This design was run with modified .lib files in place of the original ASAP7 PDK's. Gate delays, capacitances and power were changed (see the excerpt below), so these are not the results of the original ASAP7. The PDK's .lef, .gds and wire RC files are unchanged.

===== config.mk =====
export PLATFORM = asap7
export DESIGN_NAME = pipelined_adder
export DESIGN_NICKNAME = d
export VERILOG_FILES = /design/src/rtl/adder_pkg.sv /design/src/rtl/add_slice.sv /design/src/rtl/pipelined_adder.sv
export SDC_FILE = /design/constraint.sdc
export NUM_CORES = 1
export LEC_CHECK = 0
export ABC_AREA = 1
export BUFFER_PORTS_ARGS = -buffer_cell BUFx2_ASAP7_75t_R
export CAP_MARGIN = 15
export CORE_MARGIN = 1.5
export CORE_UTILIZATION = 28
export CORNER = TC
export DETAILED_ROUTE_END_ITERATION = 16
export GPL_TIMING_DRIVEN = 0
export PLACE_DENSITY = 0.61
export REMOVE_ABC_BUFFERS = 1
export SETUP_SLACK_MARGIN = 50.0
export SYNTH_ARGS = -nofsm -noshare
export SYNTH_HDL_FRONTEND = slang
export SYNTH_SLANG_ARGS = --single-unit
export TC_NLDM_LIB_FILES = /design/modified/asap7sc7p5t_AO_RVT_TT_nldm_211120.lib /design/modified/asap7sc7p5t_INVBUF_RVT_TT_nldm_220122.lib /design/modified/asap7sc7p5t_OA_RVT_TT_nldm_211120.lib /design/modified/asap7sc7p5t_SIMPLE_RVT_TT_nldm_211120.lib /design/modified/asap7sc7p5t_SEQ_RVT_TT_nldm_220123.lib

===== constraint.sdc =====
# times in ps, capacitances in fF
create_clock -name clk -period 250 [get_ports clk]
set_clock_uncertainty 10 [all_clocks]
set_input_delay 50 -clock clk [delete_from_list [all_inputs] [get_ports clk]]
set_output_delay 50 -clock clk [all_outputs]
set_load 10 [all_outputs]

===== src/rtl/adder_pkg.sv =====
// Shared operation encoding and signed-limit helpers for pipelined_adder.
package adder_pkg;

  typedef enum logic {
    OP_ADD = 1'b0,
    OP_SUB = 1'b1
  } op_e;

  localparam int MAX_WIDTH = 64;

  function automatic logic [MAX_WIDTH-1:0] signed_max(input int w);
    return (64'd1 << (w - 1)) - 64'd1;
  endfunction

  function automatic logic [MAX_WIDTH-1:0] signed_min(input int w);
    return 64'd1 << (w - 1);
  endfunction

endpackage


===== src/rtl/add_slice.sv =====
// Combinational N-bit ripple slice with carry-in and carry-out.
module add_slice #(
  parameter int N = 4
) (
  input  logic [N-1:0] a,
  input  logic [N-1:0] b,
  input  logic         cin,
  output logic [N-1:0] sum,
  output logic         cout
);

  assign {cout, sum} = {1'b0, a} + {1'b0, b} + {{N{1'b0}}, cin};

endmodule


===== src/rtl/pipelined_adder.sv =====
// Carry-chain pipelined add/subtract with a global valid/ready stall.
// Define PIPELINED_ADDER_SAT_EN to add the sat port (signed saturation).
module pipelined_adder
  import adder_pkg::*;
#(
  parameter int WIDTH  = 8,
  parameter int STAGES = 2
) (
  input  logic             clk,
  input  logic             rst,
  input  logic             in_valid,
  output logic             in_ready,
  input  logic [WIDTH-1:0] a,
  input  logic [WIDTH-1:0] b,
  input  logic             op,
  input  logic             cin,
`ifdef PIPELINED_ADDER_SAT_EN
  input  logic             sat,
`endif
  output logic             out_valid,
  input  logic             out_ready,
  output logic [WIDTH-1:0] result,
  output logic             carry_out,
  output logic             overflow
);

  localparam int SW = WIDTH / STAGES;
  localparam logic [MAX_WIDTH-1:0] SMAX_L = signed_max(WIDTH);
  localparam logic [MAX_WIDTH-1:0] SMIN_L = signed_min(WIDTH);
  localparam logic [WIDTH-1:0] SMAX = SMAX_L[WIDTH-1:0];
  localparam logic [WIDTH-1:0] SMIN = SMIN_L[WIDTH-1:0];

  logic             en;
  logic             is_sub;
  logic [WIDTH-1:0] b_eff;
  logic             cin_eff;
  logic             sat_in;

  assign in_ready = !out_valid || out_ready;
  assign en       = in_ready;
  assign is_sub   = (op_e'(op) == OP_SUB);
  assign b_eff    = is_sub ? ~b : b;
  assign cin_eff  = is_sub ? 1'b1 : cin;

`ifdef PIPELINED_ADDER_SAT_EN
  assign sat_in = sat;
`else
  assign sat_in = 1'b0;
`endif

  for (genvar k = 0; k < STAGES; k++) begin : g_stg
    logic [SW-1:0] sa, sb, ss;
    logic          ci, co, vin, sat_k;

    if (k == 0) begin : g_src0
      assign sa    = a[SW-1:0];
      assign sb    = b_eff[SW-1:0];
      assign ci    = cin_eff;
      assign vin   = in_valid;
      assign sat_k = sat_in;
    end else begin : g_srcn
      assign sa    = g_stg[k-1].g_mid.a_up[SW-1:0];
      assign sb    = g_stg[k-1].g_mid.b_up[SW-1:0];
      assign ci    = g_stg[k-1].g_mid.c_q;
      assign vin   = g_stg[k-1].g_mid.v_q;
      assign sat_k = g_stg[k-1].g_mid.sat_q;
    end

    add_slice #(.N(SW)) u_slice (
      .a    (sa),
      .b    (sb),
      .cin  (ci),
      .sum  (ss),
      .cout (co)
    );

    if (k < STAGES - 1) begin : g_mid
      // Upper operand slices ride along until their stage; lower sums accumulate.
      localparam int UW = WIDTH - (k + 1) * SW;
      logic                  v_q, c_q, sat_q;
      logic [(k+1)*SW-1:0]   sum_q, sum_nx;
      logic [UW-1:0]         a_up, b_up, a_nx, b_nx;

      if (k == 0) begin : g_first
        assign a_nx   = a[WIDTH-1:SW];
        assign b_nx   = b_eff[WIDTH-1:SW];
        assign sum_nx = ss;
      end else begin : g_next
        assign a_nx   = g_stg[k-1].g_mid.a_up[UW+SW-1:SW];
        assign b_nx   = g_stg[k-1].g_mid.b_up[UW+SW-1:SW];
        assign sum_nx = {ss, g_stg[k-1].g_mid.sum_q};
      end

      always_ff @(posedge clk) begin
        if (rst) begin
          v_q   <= 1'b0;
          c_q   <= 1'b0;
          sat_q <= 1'b0;
          sum_q <= '0;
          a_up  <= '0;
          b_up  <= '0;
        end else if (en) begin
          v_q   <= vin;
          c_q   <= co;
          sat_q <= sat_k;
          sum_q <= sum_nx;
          a_up  <= a_nx;
          b_up  <= b_nx;
        end
      end
    end else begin : g_last
      logic [WIDTH-1:0] full, res_nx;
      logic             ovf_nx;

      if (k == 0) begin : g_single
        assign full = ss;
      end else begin : g_join
        assign full = {ss, g_stg[k-1].g_mid.sum_q};
      end

      assign ovf_nx = (sa[SW-1] == sb[SW-1]) && (ss[SW-1] != sa[SW-1]);
      assign res_nx = (sat_k && ovf_nx) ? (sa[SW-1] ? SMIN : SMAX) : full;

      always_ff @(posedge clk) begin
        if (rst) begin
          out_valid <= 1'b0;
          result    <= '0;
          carry_out <= 1'b0;
          overflow  <= 1'b0;
        end else if (en) begin
          out_valid <= vin;
          result    <= res_nx;
          carry_out <= co;
          overflow  <= ovf_nx;
        end
      end
    end
  end

endmodule

===== asap7_excerpts/config.mk =====
# Some lines of asap7/config.mk
# The design's config.mk overrides what is set with ?=.
export DONT_USE_CELLS          = *x1p*_ASAP7* *xp*_ASAP7*
export DONT_USE_CELLS          += SDF* ICG*
export IO_PLACER_H             ?= M4
export IO_PLACER_V             ?= M5
export MIN_ROUTING_LAYER       ?= M2
export MIN_CLK_ROUTING_LAYER   ?= M4
export MAX_ROUTING_LAYER       ?= M7

===== asap7_excerpts/tech.lef =====
# Some lines of asap7/lef/asap7_tech_1x_201209.lef
LAYER M2
  TYPE ROUTING ;
  DIRECTION HORIZONTAL ;
  WIDTH 0.018 ;
  PITCH 0.045 0.036 ;
END M2
LAYER M3
  TYPE ROUTING ;
  DIRECTION VERTICAL ;
  PITCH 0.036 ;
  WIDTH 0.018 ;
END M3
LAYER M4
  TYPE ROUTING ;
  DIRECTION HORIZONTAL ;
  PITCH 0.048 ;
  WIDTH 0.024 ;
END M4
LAYER M5
  TYPE ROUTING ;
  DIRECTION VERTICAL ;
  PITCH 0.048 ;
  WIDTH 0.024 ;
END M5
LAYER M6
  TYPE ROUTING ;
  DIRECTION HORIZONTAL ;
  PITCH 0.064 ;
  WIDTH 0.032 ;
END M6
LAYER M7
  TYPE ROUTING ;
  DIRECTION VERTICAL ;
  PITCH 0.064 ;
  WIDTH 0.032 ;
  TYPE ROUTING ;
  DIRECTION VERTICAL ;
END M7
# Some lines of asap7/lef/asap7sc7p5t_28_R_1x_220121a.lef
SITE asap7sc7p5t
  CLASS CORE ;
  SIZE 0.054 BY 0.270 ;
END asap7sc7p5t

===== asap7_excerpts/setRC.tcl =====
# Some lines of asap7/setRC.tcl
# kohm/um and fF/um, for estimates until the routed wires are extracted.
set_layer_rc -layer M2 -resistance 4.62311E-02 -capacitance 1.84542E-01
set_layer_rc -layer M3 -resistance 3.63251E-02 -capacitance 1.53955E-01
set_layer_rc -layer M4 -resistance 2.03083E-02 -capacitance 1.89434E-01
set_layer_rc -layer M5 -resistance 1.93005E-02 -capacitance 1.71593E-01
set_layer_rc -layer M6 -resistance 1.18619E-02 -capacitance 1.76146E-01
set_layer_rc -layer M7 -resistance 1.25311E-02 -capacitance 1.47030E-01
set_wire_rc -signal -resistance 3.23151E-02 -capacitance 1.73323E-01
set_wire_rc -clock -resistance 5.13971E-02 -capacitance 1.44549E-01

===== asap7_excerpts/modified/cells.lib =====
/* Modified .lib (not the original ASAP7 values) */
/* An excerpt, not the whole library; the values are the modified ones that the flow read. It holds,
   for a selection of cell families, the type with the most instances after synthesis of the first
   run. It also covers part of the worst setup path after layout of the first run. Some of that
   path's arcs have their delay table, with only the index points near the path's slews and loads.
   Of an arc's conditions, only those that set its delay on the path are kept. Further tables are
   examples, with their first few index points only. All files have the units and conditions of the
   first. Other cells, attributes and tables are omitted. */
/* /design/modified/asap7sc7p5t_AO_RVT_TT_nldm_211120.lib (modified) */
library (asap7sc7p5t_AO_RVT_TT_nldm_211120) {
  delay_model : table_lookup;
  capacitive_load_unit (1,ff);
  leakage_power_unit : "1pW";
  time_unit : "1ps";
  voltage_unit : "1V";
  input_threshold_pct_fall : 50;
  input_threshold_pct_rise : 50;
  nom_voltage : 0.7;
  output_threshold_pct_fall : 50;
  output_threshold_pct_rise : 50;
  slew_lower_threshold_pct_fall : 10;
  slew_lower_threshold_pct_rise : 10;
  slew_upper_threshold_pct_fall : 90;
  slew_upper_threshold_pct_rise : 90;
  lu_table_template (delay_template_7x7_x1) {
    variable_1 : input_net_transition;
    variable_2 : total_output_net_capacitance;
  }
  cell (AOI21x1_ASAP7_75t_R) {
    area : 0.11664;
    leakage_power () {
      value : 190.439;
    }
    pin (Y) {
      direction : output;
      function : "(!A1 * !B) + (!A2 * !B)";
      timing () {
        related_pin : "A2";
        timing_sense : negative_unate;
        timing_type : combinational;
        cell_rise (delay_template_7x7_x1) {
          index_1 ("10, 20");
          index_2 ("0.72, 1.44");
          values ( \
            "8.13729, 10.1421", \
            "9.88141, 12.0188" \
          );
        }
      }
    }
    pin (A1) {
      direction : input;
      capacitance : 1.10139;
    }
    pin (A2) {
      direction : input;
      capacitance : 0.953656;
    }
    pin (B) {
      direction : input;
      capacitance : 1.12303;
    }
  }
}
/* /design/modified/asap7sc7p5t_INVBUF_RVT_TT_nldm_220122.lib (modified) */
library (asap7sc7p5t_INVBUF_RVT_TT_nldm_211120) {
  lu_table_template (delay_template_7x7_x1) {
    variable_1 : input_net_transition;
    variable_2 : total_output_net_capacitance;
  }
  power_lut_template (power_template_7x7_x1) {
    variable_1 : input_transition_time;
    variable_2 : total_output_net_capacitance;
  }
  cell (BUFx3_ASAP7_75t_R) {
    area : 0.08748;
    leakage_power () {
      value : 257.841;
    }
    pin (Y) {
      direction : output;
      function : "A";
      timing () {
        related_pin : "A";
        timing_sense : positive_unate;
        timing_type : combinational;
        cell_rise (delay_template_7x7_x1) {
          index_1 ("5, 10");
          index_2 ("1.44, 2.88, 5.76");
          values ( \
            "12.2687, 14.1944, 17.5714", \
            "13.6864, 15.6025, 18.9774" \
          );
        }
      }
    }
    pin (A) {
      direction : input;
      capacitance : 0.667365;
    }
  }
  cell (INVx1_ASAP7_75t_R) {
    area : 0.04374;
    leakage_power () {
      value : 74.1803;
    }
    pin (Y) {
      direction : output;
      function : "!A";
      timing () {
        related_pin : "A";
        timing_sense : negative_unate;
        timing_type : combinational;
        cell_rise (delay_template_7x7_x1) {
          index_1 ("20, 40, 80");
          index_2 ("0.72, 1.44, 2.88");
          values ( \
            "7.18778, 9.46653, 13.1221", \
            "9.72774, 12.8331, 17.5064", \
            "13.072, 17.4364, 24.0192" \
          );
        }
        cell_fall (delay_template_7x7_x1) {
          index_1 ("20, 40, 80");
          index_2 ("0.72, 1.44");
          values ( \
            "6.26578, 8.29207", \
            "8.22678, 11.05", \
            "10.7617, 14.7051" \
          );
        }
      }
      internal_power () {
        related_pin : "A";
        rise_power (power_template_7x7_x1) {
          index_1 ("5, 10");
          index_2 ("0.72, 1.44");
          values ( \
            "0.193306, 0.198364", \
            "0.184817, 0.189588" \
          );
        }
      }
    }
    pin (A) {
      direction : input;
      capacitance : 0.731515;
    }
  }
}
/* /design/modified/asap7sc7p5t_OA_RVT_TT_nldm_211120.lib (modified) */
library (asap7sc7p5t_OA_RVT_TT_nldm_211120) {
  lu_table_template (delay_template_7x7_x1) {
    variable_1 : input_net_transition;
    variable_2 : total_output_net_capacitance;
  }
  power_lut_template (power_template_7x7_x1) {
    variable_1 : input_transition_time;
    variable_2 : total_output_net_capacitance;
  }
  cell (OA21x2_ASAP7_75t_R) {
    area : 0.10206;
    leakage_power () {
      value : 245.394;
    }
    pin (Y) {
      direction : output;
      function : "(A1 * B) + (A2 * B)";
      timing () {
        related_pin : "A2";
        timing_sense : positive_unate;
        timing_type : combinational;
        cell_rise (delay_template_7x7_x1) {
          index_1 ("5, 10");
          index_2 ("1.44, 2.88");
          values ( \
            "20.6936, 24.4029", \
            "22.1785, 25.889" \
          );
        }
      }
      timing () {
        related_pin : "B";
        timing_sense : positive_unate;
        timing_type : combinational;
        when : "(A1 * !A2)";
        cell_rise (delay_template_7x7_x1) {
          index_1 ("10, 20");
          index_2 ("1.44, 2.88, 5.76");
          values ( \
            "23.173, 26.8858, 33.3427", \
            "25.4847, 29.1915, 35.6367" \
          );
        }
      }
      internal_power () {
        related_pin : "B";
        when : "(!A1 * A2)";
        rise_power (power_template_7x7_x1) {
          index_1 ("5, 10, 20");
          index_2 ("1.44, 2.88, 5.76");
          values ( \
            "0.278044, 0.29148, 0.305112", \
            "0.272116, 0.285148, 0.299128", \
            "0.265418, 0.27145, 0.286635" \
          );
        }
      }
    }
    pin (A1) {
      direction : input;
      capacitance : 0.709996;
    }
    pin (A2) {
      direction : input;
      capacitance : 0.74866;
    }
    pin (B) {
      direction : input;
      capacitance : 0.732997;
    }
  }
}
/* /design/modified/asap7sc7p5t_SIMPLE_RVT_TT_nldm_211120.lib (modified) */
library (asap7sc7p5t_SIMPLE_RVT_TT_nldm_211120) {
  lu_table_template (delay_template_7x7_x1) {
    variable_1 : input_net_transition;
    variable_2 : total_output_net_capacitance;
  }
  cell (AND2x2_ASAP7_75t_R) {
    area : 0.08748;
    leakage_power () {
      value : 235.164;
    }
    pin (Y) {
      direction : output;
      function : "(A * B)";
      timing () {
        related_pin : "A";
        timing_sense : positive_unate;
        timing_type : combinational;
        cell_rise (delay_template_7x7_x1) {
          index_1 ("5, 10");
          index_2 ("1.44, 2.88, 5.76");
          values ( \
            "12.1654, 14.4087, 18.3062", \
            "12.9237, 15.1602, 19.0727" \
          );
        }
      }
    }
    pin (A) {
      direction : input;
      capacitance : 0.44466;
    }
    pin (B) {
      direction : input;
      capacitance : 0.484216;
    }
  }
  cell (FAx1_ASAP7_75t_R) {
    area : 0.20412;
    leakage_power () {
      value : 301.308;
    }
    pin (CON) {
      direction : output;
      function : "(!A * !B) + (!A * !CI) + (!B * !CI)";
      timing () {
        related_pin : "B";
        timing_sense : negative_unate;
        timing_type : combinational;
        when : "(!A * CI)";
        cell_rise (delay_template_7x7_x1) {
          index_1 ("5, 10");
          index_2 ("0.72, 1.44, 2.88, 5.76");
          values ( \
            "19.6929, 25.2027, 35.9753, 57.2716", \
            "20.9307, 26.4712, 37.3208, 58.6744" \
          );
        }
      }
    }
    pin (SN) {
      direction : output;
      function : "(A * B * !CI) + (A * !B * CI) + (!A * B * CI) + (!A * !B * !CI)";
    }
    pin (A) {
      direction : input;
      capacitance : 1.80869;
    }
    pin (B) {
      direction : input;
      capacitance : 1.97674;
    }
    pin (CI) {
      direction : input;
      capacitance : 1.47952;
    }
  }
  cell (NAND2x1_ASAP7_75t_R) {
    area : 0.08748;
    leakage_power () {
      value : 168.786;
    }
    pin (Y) {
      direction : output;
      function : "(!A) + (!B)";
      timing () {
        related_pin : "A";
        timing_sense : negative_unate;
        timing_type : combinational;
        cell_rise (delay_template_7x7_x1) {
          index_1 ("5, 10");
          index_2 ("0.72, 1.44, 2.88");
          values ( \
            "7.57528, 9.73915, 13.9596", \
            "8.82752, 11.0624, 15.2688" \
          );
        }
      }
    }
    pin (A) {
      direction : input;
      capacitance : 1.33675;
    }
    pin (B) {
      direction : input;
      capacitance : 1.33695;
    }
  }
  cell (NOR2x1_ASAP7_75t_R) {
    area : 0.08748;
    leakage_power () {
      value : 132.121;
    }
    pin (Y) {
      direction : output;
      function : "(!A * !B)";
      timing () {
        related_pin : "A";
        timing_sense : negative_unate;
        timing_type : combinational;
        cell_rise (delay_template_7x7_x1) {
          index_1 ("5, 10");
          index_2 ("0.72, 1.44, 2.88");
          values ( \
            "5.03291, 6.55435, 9.55161", \
            "5.84828, 7.38173, 10.3946" \
          );
        }
      }
    }
    pin (A) {
      direction : input;
      capacitance : 1.01137;
    }
    pin (B) {
      direction : input;
      capacitance : 1.02735;
    }
  }
  cell (XOR2x2_ASAP7_75t_R) {
    area : 0.16038;
    leakage_power () {
      value : 275.189;
    }
    pin (Y) {
      direction : output;
      function : "(A * !B) + (!A * B)";
      timing () {
        related_pin : "A";
        timing_sense : positive_unate;
        timing_type : combinational;
        when : "!B";
        cell_rise (delay_template_7x7_x1) {
          index_1 ("5, 10, 20");
          index_2 ("1.44, 2.88");
          values ( \
            "14.7823, 17.2893", \
            "15.5564, 18.0617", \
            "16.9918, 19.4854" \
          );
        }
      }
    }
    pin (A) {
      direction : input;
      capacitance : 1.12342;
    }
    pin (B) {
      direction : input;
      capacitance : 1.18588;
    }
  }
}
/* /design/modified/asap7sc7p5t_SEQ_RVT_TT_nldm_220123.lib (modified) */
library (asap7sc7p5t_SEQ_RVT_TT_nldm_220123) {
  lu_table_template (delay_template_7x7) {
    variable_1 : input_net_transition;
    variable_2 : total_output_net_capacitance;
  }
  power_lut_template (passive_power_template_7x1) {
    variable_1 : input_transition_time;
  }
  cell (DFFHQNx1_ASAP7_75t_R) {
    area : 0.2916;
    leakage_power () {
      value : 482.448;
    }
    pin (QN) {
      direction : output;
      function : "IQN";
      timing () {
        related_pin : "CLK";
        timing_sense : non_unate;
        timing_type : rising_edge;
        cell_rise (delay_template_7x7) {
          index_1 ("20, 40, 80");
          index_2 ("0.72, 1.44");
          values ( \
            "34.2339, 37.4546", \
            "37.7985, 41.0206", \
            "42.7135, 45.9231" \
          );
        }
      }
    }
    pin (CLK) {
      direction : input;
      capacitance : 0.583925;
      internal_power () {
        when : "(!D * !QN)";
        fall_power (passive_power_template_7x1) {
          index_1 ("5, 10");
          values ( \
            "0.987, 0.981097" \
          );
        }
      }
    }
    pin (D) {
      direction : input;
      capacitance : 0.687351;
    }
    ff (IQN,IQNN) {
      clocked_on : "CLK";
      next_state : "!D";
    }
  }
}

(results with the modified .lib)
# [Use of the excerpt's cells after synthesis of the first run]
[synth_cell_usage] lib_cell="INVx1" n=40 area_um2=1.750
[synth_cell_usage] lib_cell="OA21x2" n=39 area_um2=3.980
[synth_cell_usage] lib_cell="DFFHQNx1" n=25 area_um2=7.290
[synth_cell_usage] lib_cell="NOR2x1" n=18 area_um2=1.575
[synth_cell_usage] lib_cell="AOI21x1" n=8 area_um2=0.933
[synth_cell_usage] lib_cell="FAx1" n=5 area_um2=1.021
[synth_cell_usage] lib_cell="XOR2x2" n=5 area_um2=0.802
[synth_cell_usage] lib_cell="AND2x2" n=3 area_um2=0.262
[synth_cell_usage] lib_cell="BUFx3" n=3 area_um2=0.262
[synth_cell_usage] lib_cell="NAND2x1" n=3 area_um2=0.262
[synth_cell_usage] lib_cell="other types (11)" n=24 area_um2=3.339
[synth_cell_usage] lib_cell="total" n=173 area_um2=21.476

# [Cell delays on the worst setup path of the routed design of the first run]
# Extracted parasitics: loads include the wires, and delays are computed at the effective capacitance, not at the whole load.
[layout_path_start] kind="register to register" launch_clock_arrival_ps=41.4
[layout_path_arcs] lib_cell="DFFHQNx1" pins="CLK to QN" edges="rise to rise" wire_delay_in_ps=0.0 input_slew_ps=38.5 load_fF=1.42 arc_delay_ps=40.6
[layout_path_arcs] lib_cell="INVx2" pins="A to Y" edges="rise to fall" wire_delay_in_ps=0.1 input_slew_ps=16.1 load_fF=2.83 arc_delay_ps=7.0
[layout_path_arcs] lib_cell="FAx1" pins="B to CON" edges="fall to rise" wire_delay_in_ps=0.3 input_slew_ps=8.5 load_fF=2.74 arc_delay_ps=35.7
[layout_path_arcs] lib_cell="INVx1" pins="A to Y" edges="rise to fall" wire_delay_in_ps=0.4 input_slew_ps=62.8 load_fF=1.01 arc_delay_ps=11.0
[layout_path_arcs] lib_cell="AOI21x1" pins="A2 to Y" edges="fall to rise" wire_delay_in_ps=0.1 input_slew_ps=12.5 load_fF=0.99 arc_delay_ps=9.3
[layout_path_arcs] lib_cell="AOI21x1" pins="A2 to Y" edges="rise to fall" wire_delay_in_ps=0.1 input_slew_ps=11.5 load_fF=2.77 arc_delay_ps=10.6
[layout_path_arcs] lib_cell="FAx1" pins="B to SN" edges="fall to fall" wire_delay_in_ps=0.3 input_slew_ps=16.0 load_fF=0.90 arc_delay_ps=41.3
[layout_path_arcs] lib_cell="INVx1" pins="A to Y" edges="fall to rise" wire_delay_in_ps=0.1 input_slew_ps=30.0 load_fF=0.78 arc_delay_ps=8.7
[layout_path_arcs] lib_cell="OA21x2" pins="A2 to Y" edges="rise to rise" wire_delay_in_ps=0.1 input_slew_ps=9.4 load_fF=0.85 arc_delay_ps=20.5
[layout_path_arcs] lib_cell="OA21x2" pins="B to Y" edges="rise to rise" wire_delay_in_ps=0.1 input_slew_ps=10.9 load_fF=0.77 arc_delay_ps=21.6
[layout_capture] arrival_ps=249.3 required_time_ps=273.7 setup_slack_ps=24.3

(results with the modified .lib)
==> metrics.md, run 1 <==
| Metric | Value |
|---|---|
| Final ANT Viol Nets | `0` |
| Overall power | `0.000442 W` |
| Sequential share of the synthesized area | `around 34%` |
| Distinct cells, synth | `21` |
| Setup slack on the worst flop-to-flop path | `around 24 ps` |
| Kind of start point of the critical path | `register` |
| Result of the run | `completed` |
| Minimum clock period | `226 ps` |
| Post-Synthesis Cell Area | `21.5 um^2` |
| Layout net count | `approximately 240` |
| Maximum capacitance violations | `0` |
| Cell Int Power | `0.000324 W` |
| Initial Utilization | `between 20% and 30%` |
| Latest clock arrival within the worst-skew pair | `42 ps` |
| Via count | `1367` |
| Register bit total from synthesis | `25` |
| Number of input and output port buffers inserted | `33` |
| Clock sink count | `25` |
| Endpoint kind of the worst setup timing path | `register` |
| Cell at the slowest stage of the critical path | `FAx1_ASAP7_75t_R` |
| Power per standard cell area | `between 15000 and 20000 nW/um^2` |
| Required time of the worst setup path | `between 200 and 300 ps` |
| Detailed-route wire length | `about 370 um` |
| DRC | `0` |
| Power share of the sequential group | `53.7%` |
| Drt initial violations | `18` |
| Final GP Congestion | `~0.5` |
| Final hold slack | `roughly 25 ps` |
| Arrival @ worst endpoint | `249 ps` |
| Avg Synthesized Cell Area | `between 0.1 and 0.15 um^2` |
| Maximum single-stage delay on the critical path | `~41 ps` |
| Core Footprint | `72.8 um^2` |
| Setup CP Type | `reg2reg` |
| Fraction of power spent switching nets | `a little over a quarter` |
| Post-synthesis to final-layout area growth | `24.0%` |
| Hold Crit Class | `in2reg` |
| IR drop worst, VDD | `2840 uV` |
| Final Slew Violations | `0` |
| Share of power burned in the clock network | `approximately 14%` |
| Number of core rows | `31` |
| GRT Residual Overflow | `0` |
| Setup repair after global routing missed its margin | `true` |
| Routed vias/inst | `between 4 and 5` |
| Wire length of the first global-routing pass | `about 610 um` |
| Net switching power | `approximately 0.00012 W` |
| Static Leakage | `34.7 nW` |
| Count of synthesis-stage warnings from yosys | `1` |
| Global Route Usage Sum | `between 3 and 4%` |
| Pre-CTS WS | `-44.7 ps` |
| Highest Clock Rate | `4.43 GHz` |
| Highest-count cells in the layout ignoring fill and taps | `INVx1_ASAP7_75t_R (39), OA21x2_ASAP7_75t_R (39), BUFx2_ASAP7_75t_R (32)` |
| Relative contribution of combinational cells to total power | `around 33%` |
| Iteration count of the initial detailed-routing pass | `2` |
| Final setup slack of the worst path | `around 24 ps` |
| Crit path cell chain | `INVx2 -> FAx1 -> INVx1 -> AOI21x1 -> AOI21x1 -> FAx1 -> INVx1 -> OA21x2 -> OA21x2` |
| Hold buffers post-CTS | `0` |
| Clock slew at the register clock pins of the worst setup and hold paths | `slightly below 40 ps` |
| Setup violations, final | `0` |
| Hold violation count in the final report | `0` |
| Slew @ Worst Pin | `69.6 ps` |
| Tightest slew margin relative to the limit | `between 70% and 80%` |
| Detailed placer's ending HPWL | `about 260 um` |
| Via count of the first global-routing pass | `about 1300` |
| Largest net degree at the start of global routing | `26` |
| Share of cells above drive strength 1 | `51.2%` |
| Clock Path Buffers | `2` |
| Clock root buffer master | `BUFx2_ASAP7_75t_R` |
| DIE WIDTH | `11.8 um` |
| Post-synthesis cell count | `around 170` |
| Die outline area | `between 100 and 150 um^2` |
| Cts bufs inserted | `3` |
| TNS Setup | `0 ps` |
| Vertical extent of the die | `11.8 um` |
| Diodes inserted | `0` |
| Number of ports placed on the die boundary | `34` |
| Maximum net fanout on the critical path | `3` |
| CTS H-Tree Depth | `1` |
| Part of the cycle the worst path needs | `between 90% and 100%` |
| Average wire per cell in the routed design | `1.32 um` |
| Clock tree from TritonCTS | `done` |
cell families (layout without fill, tap and decap cells):
logic type,Yosys count,after routing,synth area share [%]
AO/OA/AOI/OAI,50,50,24.5
XOR/XNOR,11,11,8.35
adder cells (fa/ha/maj),5,5,4.75
buffers and inverters,50,91,13.3
flip-flops,25,25,33.9
AND/OR/NAND/NOR,32,33,15.1
layer usage:
| layer | global-route usage (%) | wire, um |
|---|---|---|
| M5 | 2.40 | 30 |
| M3 | 5.21 | 148 |
| M7 | 0 | 0 |
| M6 | 0 | 0 |
| M4 | 1.48 | 34 |
| M2 | 7.69 | 151 |
state kept, by name, indices dropped and copies added (netlist names), 4 cells and up:
signal / flops
g_stg.g_mid.a_up: 4
g_stg.g_mid.sum_q: 4
g_stg.g_mid.b_up: 4
result: 8
cell usage after synthesis:
cell type,n,area [um^2]
AND2x2_ASAP7_75t_R,3,0.262
AND2x4_ASAP7_75t_R,1,0.146
AND3x1_ASAP7_75t_R,1,0.0875
AOI21x1_ASAP7_75t_R,8,0.933
BUFx12f_ASAP7_75t_R,1,0.262
BUFx3_ASAP7_75t_R,3,0.262
BUFx4f_ASAP7_75t_R,1,0.117
BUFx6f_ASAP7_75t_R,2,0.292
DFFHQNx1_ASAP7_75t_R,25,7.29
FAx1_ASAP7_75t_R,5,1.02
INVx1_ASAP7_75t_R,40,1.75
INVx2_ASAP7_75t_R,3,0.175
NAND2x1_ASAP7_75t_R,3,0.262
NOR2x1_ASAP7_75t_R,18,1.57
NOR2x2_ASAP7_75t_R,3,0.437
NOR3x1_ASAP7_75t_R,3,0.481
OA211x2_ASAP7_75t_R,3,0.350
OA21x2_ASAP7_75t_R,39,3.98
XNOR2x2_ASAP7_75t_R,4,0.642
XOR2x1_ASAP7_75t_R,2,0.350
XOR2x2_ASAP7_75t_R,5,0.802
power groups by stage:
stage	Clock, W	Combinational (W)	Sequential [W]
2_1_floorplan	0	0.000117	0.000246
3_3_place_gp	0	0.000136	0.000246
3_5_place_dp	0	0.000137	0.000246
4_1_cts	0.0000608	0.000142	0.000237
5_1_grt	0.0000645	0.000150	0.000238
6_report	0.0000600	0.000144	0.000237
path summary, 6_finish.rpt:
path	cells past startpoint	start	end
setup / recovery	9	g_stg[0].g_mid.a_up[0]	result[7]
hold / removal	6	a[3]	g_stg[0].g_mid.sum_q[3]
setup reg to reg	9	g_stg[0].g_mid.a_up[0]	result[7]
hold reg to reg	2	result[0]	result[0]
stage by stage:
step	instances	instance area [um^2]	utilization [%]
floorplan	166	20.5	-
global placement	261	24.8	34.0
detailed placement	261	24.8	34.0
CTS	272	25.9	35.6
global route	277	26.6	36.6
finish	277	26.6	36.6
repair_timing:
item	in CTS	in global routing
pin swaps	7	10
resized for setup	7	9
gates cloned	1	1
setup endpoints to repair	8	6
setup buffers	6	4
critical path: cells and delay by family (launching register included):
family,cells,cell delay [ps]
DFF,1,41
AOI/OAI and AO/OA,4,62
adders and majority gates,2,77
buffers and inverters,3,27
layout make-up:
type / count / area (um^2)
fillers: 408 / 46.1
repair inverters: 1 / 0.0875
well taps: 62 / 1.81
repair buffers: 43 / 3.72
flip-flops and latches: 25 / 7.29
multi-input cells: 99 / 11.4
clock buffers: 4 / 0.321
inverters: 43 / 2.00
Note: power is estimated with default switching activity, not from simulation.
==> run 2, diff against run 1 <==
- PLACE_DENSITY: 0.61 -> default
- RECOVER_POWER: default -> 50
(results with the modified .lib)
==> metrics.md, run 2 (same netlist as run 1, synthesis figures left out) <==
| Metric | Value |
|---|---|
| Number of core rows | `31 (unchanged)` |
| Clock sink count | `25 (unchanged)` |
| Layout net count | `250 (+2.9%)` |
| TNS Setup | `0 ps (unchanged)` |
| Global Route Usage Sum | `3.23% (-0.13 points)` |
| Top cell by count, worst path | `INVx1_ASAP7_75t_R` |
| Maximum net fanout on the critical path | `3 (unchanged)` |
| Highest Clock Rate | `4.54 GHz (+2.5%)` |
| CTS H-Tree Depth | `1 (unchanged)` |
| Clock Path Buffers | `2 (unchanged)` |
| Core Footprint | `72.8 um^2 (unchanged)` |
| Drt initial violations | `17 (-1)` |
| Detailed placer's ending HPWL | `258 um (-0.15%)` |
| Detailed-route wire length | `370 um (+1.4%)` |
| Via count of the first global-routing pass | `1238 (-1.9%)` |
| Kind of cell adding the most delay to the critical path | `adder cells` |
| Initial Utilization | `29.5% (unchanged)` |
| Via count | `1426 (+4.3%)` |
| Average wire per cell in the routed design | `1.30 um (-1.1%)` |
| Share of cells above drive strength 1 | `52.3% (+1.1 points)` |
| Final GP Congestion | `0.483 (-3.1%)` |
| Part of the cycle the worst path needs | `88.1% (-2.2 points)` |
| Result of the run | `completed` |
| Cts bufs inserted | `3 (unchanged)` |
| Die outline area | `138 um^2 (unchanged)` |
| Minimum clock period | `220 ps (-5.49 ps)` |
| GRT Residual Overflow | `0 (unchanged)` |
| Clock tree from TritonCTS | `done` |
| Number of input and output port buffers inserted | `33 (unchanged)` |
| Crit path cell chain | `INVx1 -> FAx1 -> INVx1 -> AOI21x1 -> AOI21x1 -> FAx1 -> INVx1 -> OA21x2 -> OA21x2` |
| Vertical extent of the die | `11.8 um (unchanged)` |
| Largest net degree at the start of global routing | `26 (unchanged)` |
| Highest-count cells in the layout ignoring fill and taps | `BUFx2_ASAP7_75t_R (41), INVx1_ASAP7_75t_R (39), OA21x2_ASAP7_75t_R (39)` |
| Flip-flop count of the largest register after layout | `8 (unchanged)` |
| Wire length of the first global-routing pass | `577 um (-4.9%)` |
| Endpoint kind of the worst setup timing path | `register` |
| Placed cell area | `24.8 um^2 (unchanged)` |
| Final ANT Viol Nets | `0 (unchanged)` |
| Setup repair after global routing missed its margin | `true` |
| Number of ports placed on the die boundary | `34 (unchanged)` |
| Count of buffer and inverter cells on the critical path | `3 (unchanged)` |
| Maximum capacitance violations | `0 (unchanged)` |
| Slew @ Worst Pin | `71.6 ps (+1.93 ps)` |
| Routed vias/inst | `5.02 (+1.7%)` |
| Setup violations, final | `0 (unchanged)` |
| Register with the highest flop count | `result` |
| Kind of start point of the critical path | `register` |
| Hold violation count in the final report | `0 (unchanged)` |
| Amount of wire on M4 after detailed routing | `31 um (-8.8%)` |
| Tightest slew margin relative to the limit | `77.6% (-0.60 points)` |
| Most frequent standard cell in the layout excluding fill and tap cells | `BUFx2_ASAP7_75t_R` |
| Post-layout instance area | `26.8 um^2 (+0.49%)` |
| Setup CP Type | `reg2reg` |
| Cell at the slowest stage of the critical path | `FAx1_ASAP7_75t_R` |
| Maximum single-stage delay on the critical path | `38 ps (-3 ps)` |
| Diodes inserted | `0 (unchanged)` |
| Clock root buffer master | `BUFx2_ASAP7_75t_R` |
| Final Slew Violations | `0 (unchanged)` |
| Detailed-routing wirelength on M2 | `159 um (+5.3%)` |
| Arrival @ worst endpoint | `244 ps (-5 ps)` |
| DRC | `0 (unchanged)` |
| Power per standard cell area | `16500 nW/um^2 (-0.54%)` |
| Static Leakage | `34.4 nW (-0.93%)` |
| Post-synthesis to final-layout area growth | `24.6%` |
| DIE WIDTH | `11.8 um (unchanged)` |
| Hold Crit Class | `in2reg` |
| IR drop worst, VDD | `3200 uV (+13%)` |
| Required time of the worst setup path | `274 ps (about the same)` |
| Sum of M3 wire segment lengths after detailed routing | `156 um (+5.4%)` |
| Latest clock arrival within the worst-skew pair | `42 ps (about the same)` |
| Clock slew at the register clock pins of the worst setup and hold paths | `39 ps (about the same)` |
| Iteration count of the initial detailed-routing pass | `2 (unchanged)` |
## run 2: changes by cell type in the layout (fill, tap and decap cells not counted)
cell	before	now
BUFx12f_ASAP7_75t_R	2	0
BUFx6f_ASAP7_75t_R	0	1
BUFx3_ASAP7_75t_R	11	10
NOR2x1_ASAP7_75t_R	19	20
NOR2x2_ASAP7_75t_R	3	2
BUFx2_ASAP7_75t_R	32	41
## run 2: power by group
part	leakage (nW)	internal (W)	switching [W]
Clock	0.408	0.0000192	0.0000408
Sequential	11.9	0.000231	0.00000617
Combinational	22.1	0.0000733	0.0000709
Total	34.4	0.000323	0.000118
## run 2: worst register-to-register path, stage delays in order (launching register included)
cell and delay (ps):
DFFHQNx1_ASAP7_75t_R 38, INVx1_ASAP7_75t_R 9, FAx1_ASAP7_75t_R 37, INVx1_ASAP7_75t_R 11, AOI21x1_ASAP7_75t_R 10, AOI21x1_ASAP7_75t_R 10, FAx1_ASAP7_75t_R 38, INVx1_ASAP7_75t_R 8
OA21x2_ASAP7_75t_R 20, OA21x2_ASAP7_75t_R 22
## run 2: final timing paths
path	startpoint	to	slack, ps	cells past startpoint
worst max-delay path	g_stg[0].g_mid.a_up[0]	result[7]	30	9
worst min-delay path	a[3]	g_stg[0].g_mid.sum_q[3]	25	6
worst max register to register	g_stg[0].g_mid.a_up[0]	result[7]	30	9
worst min register to register	result[0]	result[0]	40	2
## run 2: timing repair
item                                    4_1_cts  5_1_grt
hold buffers                                  0        0
setup buffers                                 5       12
gates cloned                                  1        1
resized for setup                             8        6
endpoints found under the setup margin        8        6
pin swaps                                     6        7
hold endpoints to repair                      0        0
## run 2: final cells by class
type | instances | area (um^2)
Clock buffer | 4 | 0.321
Fill cell | 402 | 46.0
Inverter | 43 | 2.00
Multi-Input combinational cell | 99 | 11.4
Sequential cell | 25 | 7.29
Tap cell | 62 | 1.81
Timing Repair Buffer | 50 | 3.91
Timing Repair inverter | 1 | 0.0875
## run 2: metal layers
layer	vias up	share of wire, %	GRT usage (%)
M6	0	0	0
M2	746	43	7.39
M7	-	0	0
M3	52	42	5.56
M4	18	8.4	1.19
M5	0	6.2	1.80
M1	610	-	-
## run 2: per-stage QoR
stage                     setup slack [ps]  utilization, %  hold slack, ps  cells  total power (W)
final                                 29.8            36.8            25.1    284         0.000441
after global routing                  19.6            36.8            25.3    284         0.000452
after CTS                             25.2            35.5            25.3    271         0.000441
after detailed placement             -38.3            34.0            41.4    261         0.000383
after global placement               -35.8            34.0            41.4    261         0.000382
after floorplan                       17.1               -            40.6    166         0.000362
==> run 3, diff against run 2 <==
- ABC_AREA: 1 -> default
(results with the modified .lib)
==> metrics.md, run 3 <==
| Metric | Value |
|---|---|
| Top cell by count, worst path | `FAx1_ASAP7_75t_R` |
| Multi-input logic area | `10.5 um^2 (-7.8%)` |
| Clock slew at the register clock pins of the worst setup and hold paths | `39 ps (about the same)` |
| Part of the cycle the worst path needs | `91.1% (+3.0 points)` |
| Layout net count | `214 (-14%)` |
| Setup repair after global routing missed its margin | `true` |
| Slew @ Worst Pin | `97.7 ps (+26.1 ps)` |
| Share of the synthesized area in the top cell type | `37.6% (+3.6 points)` |
| Drt initial violations | `35 (+18)` |
| Number of ports placed on the die boundary | `34 (unchanged)` |
| Clock sink count | `25 (unchanged)` |
| Latest clock arrival within the worst-skew pair | `42 ps (about the same)` |
| Most instantiated flip-flop cell in the synthesis netlist | `DFFHQNx1_ASAP7_75t_R` |
| Area occupied by registers | `7.29 um^2 (unchanged)` |
| Tightest slew margin relative to the limit | `69.5% (-8.2 points)` |
| Setup CP Type | `reg2reg` |
| Clock tree from TritonCTS | `done` |
| Count of buffer and inverter cells on the critical path | `1 (-2)` |
| Cell Int Power | `0.000320 W (-1.2%)` |
| Net switching power | `0.000112 W (-4.7%)` |
| Flip-flop count of the largest register after layout | `8 (unchanged)` |
| Avg Synthesized Cell Area | `0.135 um^2 (+8.5%)` |
| Crit path cell chain | `INVx1 -> FAx1 -> MAJx2 -> AOI21x1 -> FAx1 -> NAND2x1 -> OA211x2` |
| Final cell count without fillers | `246 (-13%)` |
| GRT Residual Overflow | `0 (unchanged)` |
| Count of synthesis-stage warnings from yosys | `1 (unchanged)` |
| Amount of wire on M4 after detailed routing | `25 um (-19%)` |
| Power per standard cell area | `17600 nW/um^2 (+7.0%)` |
| Clock root buffer master | `BUFx2_ASAP7_75t_R` |
| Register bit total from synthesis | `25 (unchanged)` |
| Vertical extent of the die | `11.3 um (-3.7%)` |
| DIE WIDTH | `11.3 um (-3.7%)` |
| Final Slew Violations | `0 (unchanged)` |
| Detailed-routing wirelength on M2 | `151 um (-5.0%)` |
| Proportion of register bits with asynchronous set or reset after synthesis | `0% (unchanged)` |
| Share of cells above drive strength 1 | `53.2% (+0.97 points)` |
| Post-layout utilization of the core | `36.6% (-0.18 points)` |
| Overall power | `0.000432 W (-2.1%)` |
| Post-synthesis cell count | `144 (-17%)` |
| Via count of the first global-routing pass | `1237 (-0.081%)` |
| Distinct cells, synth | `24 (+14%)` |
| Register with the highest flop count | `result` |
| Placed Cells incl. Taps | `229 (-12%)` |
| Most frequent standard cell in the layout excluding fill and tap cells | `BUFx2_ASAP7_75t_R` |
| Share of power burned in the clock network | `14.0% (+0.4 points)` |
| Initial Utilization | `29.0% (-0.54 points)` |
| Clock Path Buffers | `2 (unchanged)` |
| Sum of M3 wire segment lengths after detailed routing | `161 um (+3.2%)` |
| Diodes inserted | `0 (unchanged)` |
| Kind of start point of the critical path | `register` |
| Largest area contributor in the synthesized netlist | `DFFHQNx1_ASAP7_75t_R` |
| Hold violation count in the final report | `0 (unchanged)` |
| Static Leakage | `32.1 nW (-6.4%)` |
| Iteration count of the initial detailed-routing pass | `2 (unchanged)` |
| Kind of cell adding the most delay to the critical path | `adder cells` |
| Maximum capacitance violations | `0 (unchanged)` |
| Number of core rows | `30 (-3.2%)` |
| Most frequent cells after synthesis | `DFFHQNx1_ASAP7_75t_R (25), INVx1_ASAP7_75t_R (22), OA211x2_ASAP7_75t_R (20), NAND2x1_ASAP7_75t_R (19), XOR2x2_ASAP7_75t_R (7)` |
| Cts bufs inserted | `3 (unchanged)` |
| Endpoint kind of the worst setup timing path | `register` |
| Number of fill cells in the layout | `348 (-13%)` |
| IR drop worst, VDD | `3320 uV (+4.0%)` |
| Largest net degree at the start of global routing | `30 (+15%)` |
| Post-Synthesis Cell Area | `19.4 um^2 (-9.7%)` |
| Detailed-route wire length | `367 um (-0.81%)` |
| Power share of the sequential group | `56.0% (+2.3 points)` |
| Maximum single-stage delay on the critical path | `54 ps (+15 ps)` |
| Final ANT Viol Nets | `0 (unchanged)` |
| Fraction of power spent switching nets | `26.0% (-0.71 points)` |
| CTS H-Tree Depth | `1 (unchanged)` |
| Global Route Usage Sum | `3.55% (+0.32 points)` |
| Routed vias/inst | `5.18 (+3.2%)` |
| Highest Clock Rate | `4.39 GHz (-3.3%)` |
| Largest cells by area after synthesis | `DFFHQNx1_ASAP7_75t_R (38%), OA211x2_ASAP7_75t_R (12%), NAND2x1_ASAP7_75t_R (8.6%)` |
| Setup violations, final | `0 (unchanged)` |
| Minimum clock period | `228 ps (+7.60 ps)` |
| Required time of the worst setup path | `273 ps (about the same)` |
| Wire length of the first global-routing pass | `566 um (-1.9%)` |
| Arrival @ worst endpoint | `251 ps (+6 ps)` |
| Sequential share of the synthesized area | `37.6% (+3.6 points)` |
| Cell at the slowest stage of the critical path | `FAx1_ASAP7_75t_R` |
| Maximum net fanout on the critical path | `3 (unchanged)` |
| Hold buffers post-CTS | `0 (unchanged)` |
| Number of input and output port buffers inserted | `33 (unchanged)` |
| Die outline area | `128 um^2 (-7.3%)` |
| DRC | `0 (unchanged)` |
| Hold Crit Class | `in2reg` |
| Most common cell in the synthesized netlist | `DFFHQNx1_ASAP7_75t_R` |
| Final GP Congestion | `0.491 (+1.6%)` |
| Detailed placer's ending HPWL | `247 um (-4.1%)` |
| Setup slack on the worst flop-to-flop path | `22 ps (-8 ps)` |
| Result of the run | `completed` |
| Average wire per cell in the routed design | `1.49 um (+15%)` |
| Post-synthesis to final-layout area growth | `26.3%` |
| Core Footprint | `66.9 um^2 (-8.0%)` |
| Relative contribution of combinational cells to total power | `30.1% (-2.6 points)` |
| Highest-count cells in the layout ignoring fill and taps | `BUFx2_ASAP7_75t_R (36), DFFHQNx1_ASAP7_75t_R (25), INVx1_ASAP7_75t_R (21)` |
| Via count | `1275 (-11%)` |
run 3: cell count changes in the layout (fill, tap and decap cells not counted), moves of 4 or more:
cell / change
OA211x2_ASAP7_75t_R: +17
NOR2x1_ASAP7_75t_R: -16
BUFx2_ASAP7_75t_R: -5
NAND2x1_ASAP7_75t_R: +16
OA21x2_ASAP7_75t_R: -37
MAJx2_ASAP7_75t_R: +4
OR2x2_ASAP7_75t_R: +6
AO21x1_ASAP7_75t_R: +5
AOI21x1_ASAP7_75t_R: -6
INVx1_ASAP7_75t_R: -18
run 3: repair_timing:
action	CTS	global route
pin swaps	12	6
setup endpoints to repair	20	9
cloned	1	1
resized for setup	11	7
setup buffers	5	6
run 3: logic make-up (layout without fill, tap and decap cells):
family | Yosys count | after routing | synth area share, %
AOI/OAI and AO/OA | 31 | 31 | 18.1
xor gates and xnor gates | 13 | 13 | 10.8
adders and majority gates | 9 | 9 | 7.97
buffers and inverters | 30 | 71 | 8.87
DFF | 25 | 25 | 37.6
and+or+nand+nor | 36 | 37 | 16.7
run 3: per-layer routing:
layer  share of wire [%]  vias up  track usage, %
M1                     -      538               -
M2                    41      665            7.53
M3                    44       50            6.55
M4                   6.8       22            1.15
M5                   7.4        0            2.24
M6                     0        0               0
M7                     0        -               0
run 3: cell type report:
type | count | share of cell area [%]
repair inverters | 1 | 0.179
flip-flops and latches | 25 | 29.8
inverters | 22 | 4.40
clock buffers | 4 | 1.31
well taps | 60 | 7.14
repair buffers | 44 | 14.5
multi-input cells | 90 | 42.7
run 3: power groups by stage:
stage          clock network [W]  logic (W)  registers (W)
2_1_floorplan                  0   0.000104       0.000250
3_3_place_gp                   0   0.000123       0.000251
3_5_place_dp                   0   0.000124       0.000251
4_1_cts                0.0000621   0.000129       0.000242
5_1_grt                0.0000651   0.000135       0.000242
6_report               0.0000603   0.000130       0.000242
run 3: final timing paths:
check                          start   endpoint  cells past startpoint
setup / recovery  g_stg[0].g_mid.c_q  result[7]                      7
hold / removal                   rst  out_valid                      2
setup reg to reg  g_stg[0].g_mid.c_q  result[7]                      7
hold reg to reg   g_stg[0].g_mid.v_q  out_valid                      1
run 3: stage by stage:
| step | TNS, ps | area [um^2] | hold slack, ps | worst slack [ps] |
|---|---|---|---|---|
| after floorplan | -326 | 18.6 | 25.6 | -37.3 |
| after detailed placement | -679 | 22.8 | 27.1 | -70.5 |
| after global placement | -676 | 22.8 | 26.8 | -70.4 |
| final | 0 | 24.5 | 3.41 | 22.2 |
| after global routing | 0 | 24.5 | 1.48 | 10.7 |
| after CTS | 0 | 24.0 | 1.96 | 20.8 |
